[src/rtl/timer_pkg.sv]
// Shared definitions for the timer prescaler and its configuration sequencer.
package timer_pkg;

  localparam int DIV_W    = 4;
  localparam int WAIT_MAX = 255;

  typedef enum logic [1:0] {
    OFF   = 2'd0,
    RUN   = 2'd1,
    PEND  = 2'd2,
    DRAIN = 2'd3
  } state_t;

endpackage

[src/rtl/timer_cfg_ctrl.sv]
// Configuration sequencer for the timer prescaler. Software writes take effect
// immediately when the timer is off or the divider is unchanged. A divider change
// while running is held in a shadow until a prescaler tick (or a timeout), then
// applied through a one-cycle drain with the timer disabled.
module timer_cfg_ctrl #(
  parameter int DIV_W    = timer_pkg::DIV_W,
  parameter int WAIT_MAX = timer_pkg::WAIT_MAX
) (
  input  logic             clk,
  input  logic             rst,
  input  logic             cfg_wr,
  input  logic             cfg_timer_en,
  input  logic             cfg_div_en,
  input  logic [DIV_W-1:0] cfg_div_val,
  input  logic             cnt_en,
  input  logic             halt_ack,
  input  logic             dbg_mode,
  input  logic             dbg_halt_req,
  output logic             timer_en,
  output logic             div_en,
  output logic [DIV_W-1:0] div_val,
  output logic             halt_req,
  output logic             cfg_busy,
  output logic             cfg_done,
  output logic             cfg_err,
  output logic             halted
);

  import timer_pkg::*;

  localparam int WAIT_W = $clog2(WAIT_MAX + 1);

  state_t             state, state_n;
  logic               timer_en_n, div_en_n;
  logic [DIV_W-1:0]   div_val_n;
  logic               shadow_en, shadow_en_n;
  logic [DIV_W-1:0]   shadow_val, shadow_val_n;
  logic [WAIT_W-1:0]  wait_cnt, wait_cnt_n;
  logic               done_n, err_n;
  logic               disable_wr;
  logic               pend_exit;

  assign disable_wr = cfg_wr & ~cfg_timer_en;
  assign pend_exit  = cnt_en | ((wait_cnt == WAIT_W'(WAIT_MAX)) & ~halt_ack);
  assign cfg_busy   = (state == PEND) || (state == DRAIN);

  // Next-state and next-output decode; a disable write always wins over a pending change.
  always_comb begin
    state_n      = state;
    timer_en_n   = timer_en;
    div_en_n     = div_en;
    div_val_n    = div_val;
    shadow_en_n  = shadow_en;
    shadow_val_n = shadow_val;
    wait_cnt_n   = wait_cnt;
    done_n       = 1'b0;
    err_n        = 1'b0;
    case (state)
      OFF: begin
        if (cfg_wr) begin
          timer_en_n = cfg_timer_en;
          div_en_n   = cfg_div_en;
          div_val_n  = cfg_div_val;
          done_n     = 1'b1;
          state_n    = cfg_timer_en ? RUN : OFF;
        end
      end
      RUN: begin
        if (disable_wr) begin
          timer_en_n = 1'b0;
          div_en_n   = cfg_div_en;
          div_val_n  = cfg_div_val;
          done_n     = 1'b1;
          state_n    = OFF;
        end else if (cfg_wr) begin
          if ((cfg_div_en == div_en) && (cfg_div_val == div_val)) begin
            done_n = 1'b1;
          end else begin
            shadow_en_n  = cfg_div_en;
            shadow_val_n = cfg_div_val;
            wait_cnt_n   = '0;
            state_n      = PEND;
          end
        end
      end
      PEND: begin
        if (disable_wr) begin
          timer_en_n = 1'b0;
          div_en_n   = cfg_div_en;
          div_val_n  = cfg_div_val;
          done_n     = 1'b1;
          state_n    = OFF;
        end else begin
          err_n = cfg_wr;
          if (pend_exit) begin
            timer_en_n = 1'b0;
            div_en_n   = shadow_en;
            div_val_n  = shadow_val;
            state_n    = DRAIN;
          end else if (!halt_ack) begin
            wait_cnt_n = wait_cnt + WAIT_W'(1);
          end
        end
      end
      DRAIN: begin
        if (disable_wr) begin
          timer_en_n = 1'b0;
          div_en_n   = cfg_div_en;
          div_val_n  = cfg_div_val;
          done_n     = 1'b1;
          state_n    = OFF;
        end else begin
          err_n      = cfg_wr;
          timer_en_n = 1'b1;
          done_n     = 1'b1;
          state_n    = RUN;
        end
      end
      default: state_n = OFF;
    endcase
  end

  // State, output, shadow and timeout registers.
  always_ff @(posedge clk) begin
    if (rst) begin
      state      <= OFF;
      timer_en   <= 1'b0;
      div_en     <= 1'b0;
      div_val    <= '0;
      shadow_en  <= 1'b0;
      shadow_val <= '0;
      wait_cnt   <= '0;
      cfg_done   <= 1'b0;
      cfg_err    <= 1'b0;
    end else begin
      state      <= state_n;
      timer_en   <= timer_en_n;
      div_en     <= div_en_n;
      div_val    <= div_val_n;
      shadow_en  <= shadow_en_n;
      shadow_val <= shadow_val_n;
      wait_cnt   <= wait_cnt_n;
      cfg_done   <= done_n;
      cfg_err    <= err_n;
    end
  end

  // Debug halt handshake, registered in both directions regardless of state.
  always_ff @(posedge clk) begin
    if (rst) begin
      halt_req <= 1'b0;
      halted   <= 1'b0;
    end else begin
      halt_req <= dbg_mode & dbg_halt_req;
      halted   <= halt_ack;
    end
  end

endmodule

[config.mk]
export PLATFORM = asap7
export DESIGN_NAME = timer_cfg_ctrl
export DESIGN_NICKNAME = d
export VERILOG_FILES = /design/src/rtl/timer_pkg.sv /design/src/rtl/timer_cfg_ctrl.sv
export SDC_FILE = /design/constraint.sdc
export NUM_CORES = 1
export LEC_CHECK = 0
export BUFFER_PORTS_ARGS = -buffer_cell BUFx2_ASAP7_75t_R
export CAP_MARGIN = 20
export CORE_MARGIN = 1
export CORE_UTILIZATION = 45
export CORNER = TC
export DETAILED_ROUTE_END_ITERATION = 8
export PLACE_DENSITY = 0.76
export SLEW_MARGIN = 0
export SYNTH_ARGS = -nofsm -noshare
export SYNTH_HDL_FRONTEND = slang
export SYNTH_SLANG_ARGS = --single-unit
export TNS_END_PERCENT = 30
[constraint.sdc]
# times in ps, capacitances in fF
create_clock -name clk -period 330 [get_ports clk]
set_input_delay 66 -clock clk [delete_from_list [all_inputs] [get_ports clk]]
set_output_delay 66 -clock clk [all_outputs]
set_load 5 [all_outputs]
[asap7_excerpts/config.mk]
# Excerpt of asap7/config.mk
# The design's config.mk overrides what is set with ?=.
export DONT_USE_CELLS          = *x1p*_ASAP7* *xp*_ASAP7*
export DONT_USE_CELLS          += SDF* ICG*
export IO_PLACER_H             ?= M4
export IO_PLACER_V             ?= M5
export MIN_ROUTING_LAYER       ?= M2
export MIN_CLK_ROUTING_LAYER   ?= M4
export MAX_ROUTING_LAYER       ?= M7
[asap7_excerpts/tech.lef]
# Excerpt of asap7/lef/asap7_tech_1x_201209.lef
LAYER M2
  TYPE ROUTING ;
  DIRECTION HORIZONTAL ;
  WIDTH 0.018 ;
  PITCH 0.045 0.036 ;
END M2
LAYER M3
  TYPE ROUTING ;
  DIRECTION VERTICAL ;
  PITCH 0.036 ;
  WIDTH 0.018 ;
END M3
LAYER M4
  TYPE ROUTING ;
  DIRECTION HORIZONTAL ;
  PITCH 0.048 ;
  WIDTH 0.024 ;
END M4
LAYER M5
  TYPE ROUTING ;
  DIRECTION VERTICAL ;
  PITCH 0.048 ;
  WIDTH 0.024 ;
END M5
LAYER M6
  TYPE ROUTING ;
  DIRECTION HORIZONTAL ;
  PITCH 0.064 ;
  WIDTH 0.032 ;
END M6
LAYER M7
  TYPE ROUTING ;
  DIRECTION VERTICAL ;
  PITCH 0.064 ;
  WIDTH 0.032 ;
  TYPE ROUTING ;
  DIRECTION VERTICAL ;
END M7
# Excerpt of asap7/lef/asap7sc7p5t_28_R_1x_220121a.lef
SITE asap7sc7p5t
  CLASS CORE ;
  SIZE 0.054 BY 0.270 ;
END asap7sc7p5t
[asap7_excerpts/setRC.tcl]
# Excerpt of asap7/setRC.tcl
# kohm/um and fF/um, for estimates until the routed wires are extracted.
set_layer_rc -layer M2 -resistance 4.62311E-02 -capacitance 1.84542E-01
set_layer_rc -layer M3 -resistance 3.63251E-02 -capacitance 1.53955E-01
set_layer_rc -layer M4 -resistance 2.03083E-02 -capacitance 1.89434E-01
set_layer_rc -layer M5 -resistance 1.93005E-02 -capacitance 1.71593E-01
set_layer_rc -layer M6 -resistance 1.18619E-02 -capacitance 1.76146E-01
set_layer_rc -layer M7 -resistance 1.25311E-02 -capacitance 1.47030E-01
set_wire_rc -signal -resistance 3.23151E-02 -capacitance 1.73323E-01
set_wire_rc -clock -resistance 5.13971E-02 -capacitance 1.44549E-01
[asap7_excerpts/cells.lib]
/* Excerpt of the cell library that the flow read, with its values unchanged. Cells: for some kinds
   of gate, the type with the most instances after synthesis (run 1). Some cells of the worst setup
   path after layout (run 1) are included. Some of that path's arcs have their delay table, with
   only the index points near the path's slews and loads. Of an arc's conditions, only those that
   set its delay on the path are kept. Units and nominal conditions, the same in each file, are
   given once. Other cells, attributes and tables are omitted. */
/* asap7/lib/NLDM/asap7sc7p5t_AO_RVT_TT_nldm_211120.lib.gz */
library (asap7sc7p5t_AO_RVT_TT_nldm_211120) {
  delay_model : table_lookup;
  capacitive_load_unit (1,ff);
  leakage_power_unit : "1pW";
  time_unit : "1ps";
  voltage_unit : "1V";
  nom_temperature : 25;
  nom_voltage : 0.7;
  operating_conditions (PVT_0P7V_25C) {
    process : 1;
    temperature : 25;
    voltage : 0.7;
  }
  lu_table_template (delay_template_7x7_x1) {
    variable_1 : input_net_transition;
    variable_2 : total_output_net_capacitance;
  }
  cell (AO21x1_ASAP7_75t_R) {
    area : 0.08748;
    pin (Y) {
      direction : output;
      function : "(A1 * A2) + (B)";
      timing () {
        related_pin : "A1";
        timing_sense : positive_unate;
        timing_type : combinational;
        cell_fall (delay_template_7x7_x1) {
          index_1 ("10, 20");
          index_2 ("2.88, 5.76, 11.52");
          values ( \
            "29.479, 39.152, 57.9507", \
            "32.7291, 42.4191, 61.2048" \
          );
        }
      }
    }
    pin (A1) {
      direction : input;
      capacitance : 0.556025;
      rise_capacitance : 0.556025;
      fall_capacitance : 0.547479;
    }
    pin (A2) {
      direction : input;
      capacitance : 0.57002;
      rise_capacitance : 0.57002;
      fall_capacitance : 0.56961;
    }
    pin (B) {
      direction : input;
      capacitance : 0.570737;
      rise_capacitance : 0.56451;
      fall_capacitance : 0.570737;
    }
  }
  cell (AOI211x1_ASAP7_75t_R) {
    area : 0.17496;
    pin (Y) {
      direction : output;
      function : "(!A1 * !B * !C) + (!A2 * !B * !C)";
      timing () {
        related_pin : "B";
        timing_sense : negative_unate;
        timing_type : combinational;
        when : "(!A1 * A2 * !C)";
        cell_rise (delay_template_7x7_x1) {
          index_1 ("10, 20");
          index_2 ("0.72, 1.44, 2.88");
          values ( \
            "14.2052, 18.4741, 26.8964", \
            "16.6929, 21.0094, 29.4314" \
          );
        }
      }
    }
    pin (A1) {
      direction : input;
      capacitance : 0.821352;
      rise_capacitance : 0.813361;
      fall_capacitance : 0.821352;
    }
    pin (A2) {
      direction : input;
      capacitance : 0.905058;
      rise_capacitance : 0.889274;
      fall_capacitance : 0.905058;
    }
    pin (B) {
      direction : input;
      capacitance : 0.880672;
      rise_capacitance : 0.866963;
      fall_capacitance : 0.880672;
    }
    pin (C) {
      direction : input;
      capacitance : 0.96419;
      rise_capacitance : 0.96419;
      fall_capacitance : 0.96351;
    }
  }
}
/* asap7/lib/NLDM/asap7sc7p5t_INVBUF_RVT_TT_nldm_220122.lib.gz */
library (asap7sc7p5t_INVBUF_RVT_TT_nldm_211120) {
  lu_table_template (delay_template_7x7_x1) {
    variable_1 : input_net_transition;
    variable_2 : total_output_net_capacitance;
  }
  cell (INVx11_ASAP7_75t_R) {
    area : 0.18954;
    pin (Y) {
      direction : output;
      function : "!A";
      timing () {
        related_pin : "A";
        timing_sense : negative_unate;
        timing_type : combinational;
        cell_fall (delay_template_7x7_x1) {
          index_1 ("80, 160");
          index_2 ("5.76, 11.52, 23.04");
          values ( \
            "15.1239, 20.4676, 28.4725", \
            "19.1613, 26.5827, 37.7451" \
          );
        }
      }
    }
    pin (A) {
      direction : input;
      capacitance : 6.33283;
      rise_capacitance : 6.33283;
      fall_capacitance : 6.32565;
    }
  }
  cell (INVx1_ASAP7_75t_R) {
    area : 0.04374;
    leakage_power () {
      value : 51.1588;
    }
    pin (Y) {
      direction : output;
      function : "!A";
    }
    pin (A) {
      direction : input;
      capacitance : 0.619928;
      rise_capacitance : 0.619928;
      fall_capacitance : 0.619647;
    }
  }
}
/* asap7/lib/NLDM/asap7sc7p5t_OA_RVT_TT_nldm_211120.lib.gz */
library (asap7sc7p5t_OA_RVT_TT_nldm_211120) {
  lu_table_template (delay_template_7x7_x1) {
    variable_1 : input_net_transition;
    variable_2 : total_output_net_capacitance;
  }
  cell (OA211x2_ASAP7_75t_R) {
    area : 0.11664;
    leakage_power () {
      value : 158.446;
    }
    pin (Y) {
      direction : output;
      function : "(A1 * B * C) + (A2 * B * C)";
      timing () {
        related_pin : "B";
        timing_sense : positive_unate;
        timing_type : combinational;
        when : "(A1 * A2 * C)";
        cell_fall (delay_template_7x7_x1) {
          index_1 ("20, 40, 80, 160");
          index_2 ("1.44, 2.88");
          values ( \
            "40.1358, 44.159", \
            "47.7278, 51.6978", \
            "61.6576, 65.7377", \
            "82.877, 87.5061" \
          );
        }
      }
    }
    pin (A1) {
      direction : input;
      capacitance : 0.488092;
      rise_capacitance : 0.483123;
      fall_capacitance : 0.488092;
    }
    pin (A2) {
      direction : input;
      capacitance : 0.516908;
      rise_capacitance : 0.516651;
      fall_capacitance : 0.516908;
    }
    pin (B) {
      direction : input;
      capacitance : 0.393812;
      rise_capacitance : 0.393812;
      fall_capacitance : 0.387549;
    }
    pin (C) {
      direction : input;
      capacitance : 0.404454;
      rise_capacitance : 0.404454;
      fall_capacitance : 0.395856;
    }
  }
}
/* asap7/lib/NLDM/asap7sc7p5t_SEQ_RVT_TT_nldm_220123.lib */
library (asap7sc7p5t_SEQ_RVT_TT_nldm_220123) {
  lu_table_template (delay_template_7x7) {
    variable_1 : input_net_transition;
    variable_2 : total_output_net_capacitance;
  }
  cell (DFFHQNx1_ASAP7_75t_R) {
    area : 0.2916;
    leakage_power () {
      value : 229.737;
    }
    pin (QN) {
      direction : output;
      function : "IQN";
      timing () {
        related_pin : "CLK";
        timing_sense : non_unate;
        timing_type : rising_edge;
        cell_rise (delay_template_7x7) {
          index_1 ("20, 40, 80");
          index_2 ("2.88, 5.76, 11.52");
          values ( \
            "64.6866, 77.9935, 101.628", \
            "70.0953, 83.3979, 107.046", \
            "77.5282, 90.8352, 114.478" \
          );
        }
      }
    }
    pin (CLK) {
      direction : input;
      capacitance : 0.474736;
      rise_capacitance : 0.474467;
      fall_capacitance : 0.474736;
    }
    pin (D) {
      direction : input;
      capacitance : 0.558822;
      rise_capacitance : 0.558822;
      fall_capacitance : 0.555706;
    }
    ff (IQN,IQNN) {
      clocked_on : "CLK";
      next_state : "!D";
    }
  }
}
---- Word-level counts from Yosys, hierarchy flattened ----
Cells that the tools add are included.
storage, ports and cells
  register bits after elaboration ......... 25
  bits of input ports ..................... 13
  output and inout port bits .............. 11
  logic and storage cells ................. 89
cells by class
  add/subtract/negate cells ............... 1
  equality and inequality tests ........... 18
  muxes and demuxes ....................... 38
  bitwise gates (word level) .............. 9
  reduce and logical (&&, ||, !) cells .... 12
operators by type and width
  operator                                                          number
  8-bit two-way mux                                                 6
  1-bit two-way mux                                                 16
  4-bit two-way mux                                                 4
  2-bit != test (second input constant)                             8
  8-bit one-hot mux with 2 select lines                             1
  2-bit two-way mux                                                 6
  4-bit one-hot mux with 3 select lines                             1
  3-bit != test (second input constant)                             3
  8-bit by 1-bit adder with 8-bit output (second input constant)    1
  8-bit == test (second input constant)                             1
  1-bit one-hot mux with 4 select lines                             2
  2-bit one-hot mux with 4 select lines                             1
  4-bit AND reduction                                               2
  7-bit AND reduction                                               1
  3-bit AND reduction                                               2
  1-bit NOT                                                         5
  2-bit == test (second input constant)                             2
  4-bit == test                                                     1
  2-bit OR reduction                                                2
  1-bit AND                                                         3
  1-bit one-hot mux with 3 select lines                             1
  3-bit OR reduction                                                1
  2-bit by 1-bit == test with 1-bit output (second input constant)  1
  2-bit logical NOT                                                 1
  other kinds (6)                                                   6

---- Depth between registers and ports, before layout ----
Gate-level depths: netlist (run 1).
  depth in word-level cells ............... 6
  depth in mapped cells ................... 7
  mapped depth without buffers ............ 5

---- Least setup slack after synthesis (run 1) ----
No wires, ideal clock.
  path type ............................... input-to-reg
  start ................................... input port cfg_div_val[2]
  end ..................................... register shadow_val[0]
  library setup time ...................... 20.1 ps
  arrival time ............................ 245.4 ps
  required time ........................... 309.9 ps
  setup slack ............................. 64.5 ps
  stages on the path ...................... 6
  buffers on the path ..................... 1
  cells stage by stage .................... XOR2x2 -> AND5x1 -> OR5x2 -> BUFx6f -> NAND2x1 -> OA211x2
between the ends
  word-level cells in the longest chain between the ends .. 4
ends and longest elaborated chain
  item                           line                   source
  start: declaration             timer_cfg_ctrl.sv:14   input logic [DIV_W-1:0] cfg_div_val,
  4-bit == test                  timer_cfg_ctrl.sv:76   if ((cfg_div_en == div_en) && (cfg_div_val == div_val)) begin
  1-bit logical AND              timer_cfg_ctrl.sv:76
  1-bit NOT (no line)            -
  4-bit AND reduction (no line)  -
  end signal: assignment         timer_cfg_ctrl.sv:141  shadow_val <= shadow_val_n;
  end: declaration               timer_cfg_ctrl.sv:37   logic [DIV_W-1:0] shadow_val, shadow_val_n;
Every way passes these cells.
A chain may end at the register's enable or synchronous reset.

---- Final worst setup path (run 1) ----
  start ................................... register state[1]
  end ..................................... register wait_cnt[2]
between the ends
  word-level cells in the longest chain between the ends .. 3
  elaborated cells between the ends (all ways) .. 11
  classes of those cells .................. eq/ne (8); mux (1); reduce/logical (2)
ends and longest elaborated chain
  item                                                                              line                   source
  start: declaration                                                                timer_cfg_ctrl.sv:33   state_t state, state_n;
  start signal: assignment                                                          timer_cfg_ctrl.sv:136  state <= state_n;
  2-bit by 1-bit == test with 1-bit output / 2-bit == test (equally long branches)  timer_cfg_ctrl.sv:58   case (state)
  2-bit != test (no line) / 2-bit nonzero test (equally long branches)              -
  7-bit AND reduction (no line)                                                     -
  end signal: assignment                                                            timer_cfg_ctrl.sv:142  wait_cnt <= wait_cnt_n;
  end: declaration                                                                  timer_cfg_ctrl.sv:38   logic [WAIT_W-1:0] wait_cnt, wait_cnt_n;
Parallel ways exist; a longest one is shown, timed or not.

---- The excerpt's cells in the synthesized netlist (run 1) ----
cells by type
  library cell                   number  total area (µm²)
  DFFHQNx1                       25      7.290
  INVx1                          22      0.962
  OA211x2                        16      1.866
  AOI211x1                       6       1.050
  AO21x1                         6       0.525
  INVx11                         1       0.190
  types not in the excerpt (26)  94      10.235
  total                          170     22.118

---- Cell delays on the worst setup path of the routed design (run 1) ----
Extracted parasitics: loads include the wires, and delays are computed at the effective capacitance, not at the whole load.
start of the path
  path type ............................... reg-to-reg
  clock arrival at the launching flip-flop .. 51.1 ps
arc by arc
  library cell  timing arc  transitions   wire delay to the input (ps)  input slew (ps)  fanout  load (fF)  cell delay (ps)
  DFFHQNx1      CLK to QN   rise to rise  0.0                           44.6             7       11.19      106.2
  INVx11        A to Y      rise to fall  0.8                           110.6            9       5.99       16.7
  OA211x2       C to Y      fall to fall  0.2                           22.0             2       1.34       42.6
  AO21x1        A1 to Y     fall to fall  0.1                           15.0             9       6.62       42.8
  OA211x2       B to Y      fall to fall  1.3                           51.7             1       0.92       50.3
  AOI211x1      B to Y      fall to rise  0.1                           14.1             1       0.63       14.7
end of the path
  arrival time ............................ 326.8 ps
  required time ........................... 365.0 ps
  setup slack ............................. 38.2 ps

==> reports/metrics.yaml, run 1 <==
finalSetupViolations: 0
tritoncts: "built"
grt_start_max_net_pins: 18
ys.flop_type: "DFFHQNx1"
grt_usage_pct: 6.27
hold_violations: 0
ys_seq_area_share_pct: 33.0
slowest_delay_ps: 106
grt-busiest-layer: "M2"
clkTransAtPathRegs_ps: 45
status: "completed"
postCtsHoldBufs: 0
cts_buffer_depth: 2
vdd_ir_drop_max_mv: 1.80
synth_area_leaders: "DFFHQNx1 (33%), OA211x2 (8.4%), NOR2x1 (5.1%)"
cts_setup_buffers: 0
use_m3_pct: 12.1
crit_family: "compound AO/OA/AOI/OAI gates"
worstPathArrival_ps: 327
critical_path.cell_chain: "INVx11, OA211x2, AO21x1, OA211x2, AOI211x1"
power_density_nw_per_um2: 7140
fmax_ghz: 3.43
via_per_inst: 6.48
ctsHtreeMaxLevel: 1
num_vias: 1561
drive_above_1_share_pct: 39.8
internal-power_mw: 0.123
pwr-share-clk_pct: 22.8
antenna_cells: 0
switching_share_pct: 29.8
io_pins: 24
die_area_um2: 81.2
syn_to_final_growth_pct: 11.3
ys_types: 32
cellLeakagePower_nw: 21.1
final.period_utilization_pct: 88.4
mostFrequentLayoutCell: "BUFx2"
synth_top_area_share_pct: 33.0
path_max_fanout: 9
endpoint_kind: "flip-flop"
p_total_mw: 0.176
synth_seq_cells: 25
final_cell_mix: "BUFx2 (27), DFFHQNx1 (25), INVx1 (22)"
ys_async_sr_fraction_pct: 0
drt_first_pass_iters: 3
hold_ws_ps: 23.8
placed_area_um2: 24.3
drt-initial-drc-count: 26
hold_path_class: "in -> reg"
root_buffer: "BUFx2"
wl_per_cell_um: 1.59
worst_slew_pin_slew_ps: 111
startpoint_type: "flip-flop"
grt_pass1_wl_um: 631
fin_nets: 205
gp_congestion: 0.494
yosys_warnings: 1
place.port_buffers: 23
die_w_um: 9.01
grt_overflow: 0
yosysTopAreaCell: "DFFHQNx1"
slew_headroom_pct: 65.4
max_cap_violations: 0
cts_made_buffers: 3
synthesis.nets: 183
synthCells: 170
cts.sinks: 25
wl_um: 384
final_area_um2: 24.6
slowest_stage: "DFFHQNx1"
drv_slew: 0
syn_area_per_cell_um2: 0.130
dpl.hpwl_um: 281
cts-resized-gates: 0
path_common_cell: "OA211x2"
initial_core_util_pct: 47.0
clock_latency_ps: 52
period_needed_ps: 292
p_seq_share_pct: 55.1
grt_pass1_vias: 1421
fillers: 268
die_h_um: 9.01
antenna_left: 0
synth_area_um2: 22.1
critPathKind: "reg -> reg"
m4_usage_pct: 1.88
rsz0062_at_grt: "no"
switchingPower_mw: 0.0523
core_um2: 47.0
grtUsagem2_pct: 14.1
cp_num_buf_inv: 1
power_frac_comb_pct: 22.1
tns_ps: 0
crit_required_ps: 365
route.detailed.drc: 0
rows: 25
skew_ps: 6.11
## per-stage QoR
| step | utilization [%] | setup WS [ps] | cells |
|---|---|---|---|
| 2_1_floorplan | - | 64.5 | 170 |
| 3_3_place_gp | 51.7 | 39.0 | 237 |
| 3_5_place_dp | 51.7 | 36.0 | 237 |
| 4_1_cts | 52.3 | 39.7 | 241 |
| 5_1_grt | 52.3 | 28.7 | 241 |
| 6_report | 52.3 | 38.2 | 241 |
## sequential cells by signal, indices dropped and copies added, names as in the netlist, 2 cells and up
signal and flops:
div_val 4, state 2, shadow_val 4, wait_cnt 8
## path summary, 6_finish.rpt
path                                 start           to  slack, ps  cells after the start
worst max-delay path              state[1]  wait_cnt[2]         38                      5
worst min-delay path              dbg_mode     halt_req         24                      2
worst max register to register    state[1]  wait_cnt[2]         38                      5
worst min register to register  div_val[0]   div_val[0]         63                      1
## cells by family (layout without fill, tap and decap cells)
| kind of cell | after synthesis | count (layout) | synth area share [%] |
|---|---|---|---|
| DFF | 25 | 25 | 33.0 |
| xor gates and xnor gates | 5 | 5 | 3.63 |
| and+or+nand+nor | 64 | 64 | 27.5 |
| buffers and inverters | 35 | 56 | 11.8 |
| AOI/OAI and AO/OA | 41 | 41 | 24.1 |
## power groups by stage
stage / combinational [mW] / clock, mW / sequential, mW
after CTS: 0.0390 / 0.0404 / 0.0969
after global placement: 0.0387 / 0 / 0.101
after global routing: 0.0404 / 0.0430 / 0.0972
after floorplan: 0.0314 / 0 / 0.100
final: 0.0388 / 0.0400 / 0.0969
after detailed placement: 0.0390 / 0 / 0.101
## worst register-to-register path, stage by stage, from the launching register on
cell,delay (ps)
DFFHQNx1,106
INVx11,18
OA211x2,43
AO21x1,43
OA211x2,52
AOI211x1,15
## final cells by class
type / instances / area [um^2] / area share (%)
timing repair buffer: 28 / 2.11 / 8.59
tap: 50 / 1.46 / 5.92
multi-input combinational: 110 / 12.2 / 49.6
sequential: 25 / 7.29 / 29.6
inverter: 24 / 1.24 / 5.04
clock buffer: 4 / 0.292 / 1.18
## per-layer routing
metal	share of wire [%]	wire length [um]	vias to the layer above
M1	-	-	631
M2	40	153	835
M3	48	184	74
M4	6.8	26	21
M5	4.9	19	0
M6	0	0	0
M7	0	0	-
## synthesized netlist by cell type (3+ instances only)
library cell and number:
OA211x2 16, AND5x1 3, NOR2x1 13, AND3x1 9, OR2x2 4, OR3x1 8, BUFx2 4, DFFHQNx1 25
AOI21x1 3, AND4x1 4, XOR2x2 5, AOI211x1 6, AND2x2 9, OAI22x1 4, INVx1 22, AO21x1 6
NAND2x1 9
Power figures use the tool's default switching activity.
==> inputs of run 2 (changes only) <==
--- a/config.mk
+++ b/config.mk
@@ -5,14 +5,14 @@
 export SDC_FILE = /design/constraint.sdc
 export NUM_CORES = 1
 export LEC_CHECK = 0
+export ABC_AREA = 1
 export BUFFER_PORTS_ARGS = -buffer_cell BUFx2_ASAP7_75t_R
 export CAP_MARGIN = 20
 export CORE_MARGIN = 1
 export CORE_UTILIZATION = 45
 export CORNER = TC
 export DETAILED_ROUTE_END_ITERATION = 8
-export PLACE_DENSITY = 0.76
-export SLEW_MARGIN = 0
+export PLACE_DENSITY = 0.75
 export SYNTH_ARGS = -nofsm -noshare
 export SYNTH_HDL_FRONTEND = slang
 export SYNTH_SLANG_ARGS = --single-unit
==> run 2 against run 1 <==
  * Synthesized area increased by 13%
  * Wire length is 1.0% lower
  * Sequential power up 6%
  * Combinational power up 120%
  * Clock skew grew 0.17 ps
  * Via count rose by 2.6%
  * Largest cell class unchanged
==> reports/metrics.yaml, run 2 <==
vdd_ir_drop_max_mv: 2.34
synth.most_common_cell: "INVx1"
syn_area_per_cell_um2: 0.128
mostFrequentLayoutCell: "INVx1"
antenna_cells: 0
r2r_slack_ps: 43
synthesis.nets: 208
rsz0062_at_grt: "no"
final.period_utilization_pct: 86.9
p_seq_share_pct: 43.5
power_density_nw_per_um2: 8300
dp.cells: 270
root_buffer: "BUFx2"
placed_area_um2: 28.1
finalSetupViolations: 0
die_w_um: 9.46
cts-resized-gates: 0
final_area_um2: 28.5
yosys_warnings: 1
switching_share_pct: 36.7
route.m4.wl_um: 31
wl_um: 380
switchingPower_mw: 0.0869
worst_slew_pin_slew_ps: 124
grt_pass1_wl_um: 670
period_needed_ps: 287
synth_top_area_share_pct: 29.1
fmax_ghz: 3.49
ys_async_sr_fraction_pct: 0
syn_to_final_growth_pct: 14.0
crit_required_ps: 364
num_vias: 1602
worstPathArrival_ps: 321
synth_area_um2: 25.0
wl_m3_um: 181
top_register: "wait_cnt"
rows: 27
tritoncts: "built"
fin_util_pct: 52.9
startpoint_type: "flip-flop"
ys_top_cells_by_count: "INVx1 (27), DFFHQNx1 (25), AOI21x1 (23)"
via_per_inst: 5.85
m2_length_um: 159
place.port_buffers: 23
max_cap_violations: 0
cts_made_buffers: 3
synth_seq_cells: 25
ctsHtreeMaxLevel: 1
drv_slew: 0
path_max_fanout: 12
fin_nets: 234
io_pins: 24
cts_setup_buffers: 0
critical_path.cell_chain: "NOR2x2, NAND2x2, NAND2x2, NAND2x2, INVx2, OAI21x1, OAI21x1, AOI21x1"
ys.flop_type: "DFFHQNx1"
pre_cts_ws_ps: 44.1
register_area_um2: 7.29
cts_buffer_depth: 2
pwr-share-clk_pct: 21.2
initial_core_util_pct: 46.4
slew_headroom_pct: 61.2
highest_layer: "M5"
wl_per_cell_um: 1.39
largest_reg_flops: 8
cellLeakagePower_nw: 22.3
gp_congestion: 0.541
top_regs: "wait_cnt (8), div_val (4), shadow_val (4)"
grt_pass1_vias: 1571
grt_usage_pct: 5.76
power_frac_comb_pct: 35.3
grt_start_max_net_pins: 21
hold_path_class: "in -> reg"
grt_overflow: 0
hold_ws_ps: 21.4
dpl.hpwl_um: 308
drive_above_1_share_pct: 30.0
endpoint_kind: "flip-flop"
crit_family: "simple AND/OR/NAND/NOR gates"
final_cell_mix: "INVx1 (27), BUFx2 (26), DFFHQNx1 (25)"
multi_input_area_um2: 15.7
fillers: 290
yosysTopAreaCell: "DFFHQNx1"
ys_types: 25
ys_seq_area_share_pct: 29.1
clkTransAtPathRegs_ps: 47
slowest_stage: "DFFHQNx1"
critPathKind: "reg -> reg"
die_h_um: 9.46
internal-power_mw: 0.150
synth_area_leaders: "DFFHQNx1 (29%), NAND3x1 (11%), AOI21x1 (11%)"
tns_ps: 0
slowest_delay_ps: 87
core_um2: 53.9
skew_ps: 6.27
cp_num_buf_inv: 1
drt-initial-drc-count: 27
instances_no_fill: 274
drt_first_pass_iters: 3
die_area_um2: 89.4
path_common_cell: "NAND2x2"
cts.sinks: 25
antenna_left: 0
layout_setup_ws_ps: 43.1
status: "completed"
route.detailed.drc: 0
p_total_mw: 0.237
hold_violations: 0
clock_latency_ps: 52
postCtsHoldBufs: 0
synthCells: 195
-- run 2: cell types whose count changed in the layout (fill, tap and decap cells not counted), moves of 6 or more --
cell	before	now
OR3x1	8	1
AOI211x1	6	0
NOR2x1	13	19
OA211x2	16	0
OAI21x1	0	19
NAND3x1	0	17
AND2x2	9	3
AOI21x1	3	23
-- run 2: metal layers --
metal  track usage (%)  vias up
M2                13.1      856
M4                1.71       10
M6                   0        0
M5                1.55        0
M3                11.5       57
M7                   0        -
M1                   -      679
-- run 2: power by group through the flow --
stage | logic [mW] | registers, mW | clock network (mW)
final | 0.0835 | 0.103 | 0.0502
after global routing | 0.0875 | 0.103 | 0.0530
after CTS | 0.0841 | 0.103 | 0.0506
after detailed placement | 0.0839 | 0.107 | 0
after global placement | 0.0838 | 0.107 | 0
after floorplan | 0.0702 | 0.107 | 0
-- run 2: worst reg2reg max path, stage delays in order, from the launching register on --
cell	delay [ps]
DFFHQNx1	87
NOR2x2	35
NAND2x2	42
NAND2x2	21
NAND2x2	17
INVx2	10
OAI21x1	24
OAI21x1	22
AOI21x1	13
-- run 2: area by class of cell --
class	count	share of cell area, %
Clock buffer	4	1.48
Inverter	32	5.42
Multi-Input combinational cell	132	54.9
Sequential cell	25	25.6
Tap cell	54	5.52
Timing Repair Buffer	27	7.11
-- run 2: path summary, 6_finish.rpt --
check | start | to | cells past startpoint
setup / recovery | state[1] | wait_cnt[0] | 8
hold / removal | dbg_mode | halt_req | 2
setup reg to reg | state[1] | wait_cnt[0] | 8
hold reg to reg | wait_cnt[7] | wait_cnt[7] | 1
-- run 2: logic make-up after synthesis --
logic type	after synthesis	share of synthesized area, %
AOI/OAI and AO/OA	57	25.2
xor gates and xnor gates	10	6.41
buffers and inverters	38	8.28
DFF	25	29.1
and+or+nand+nor	65	30.9
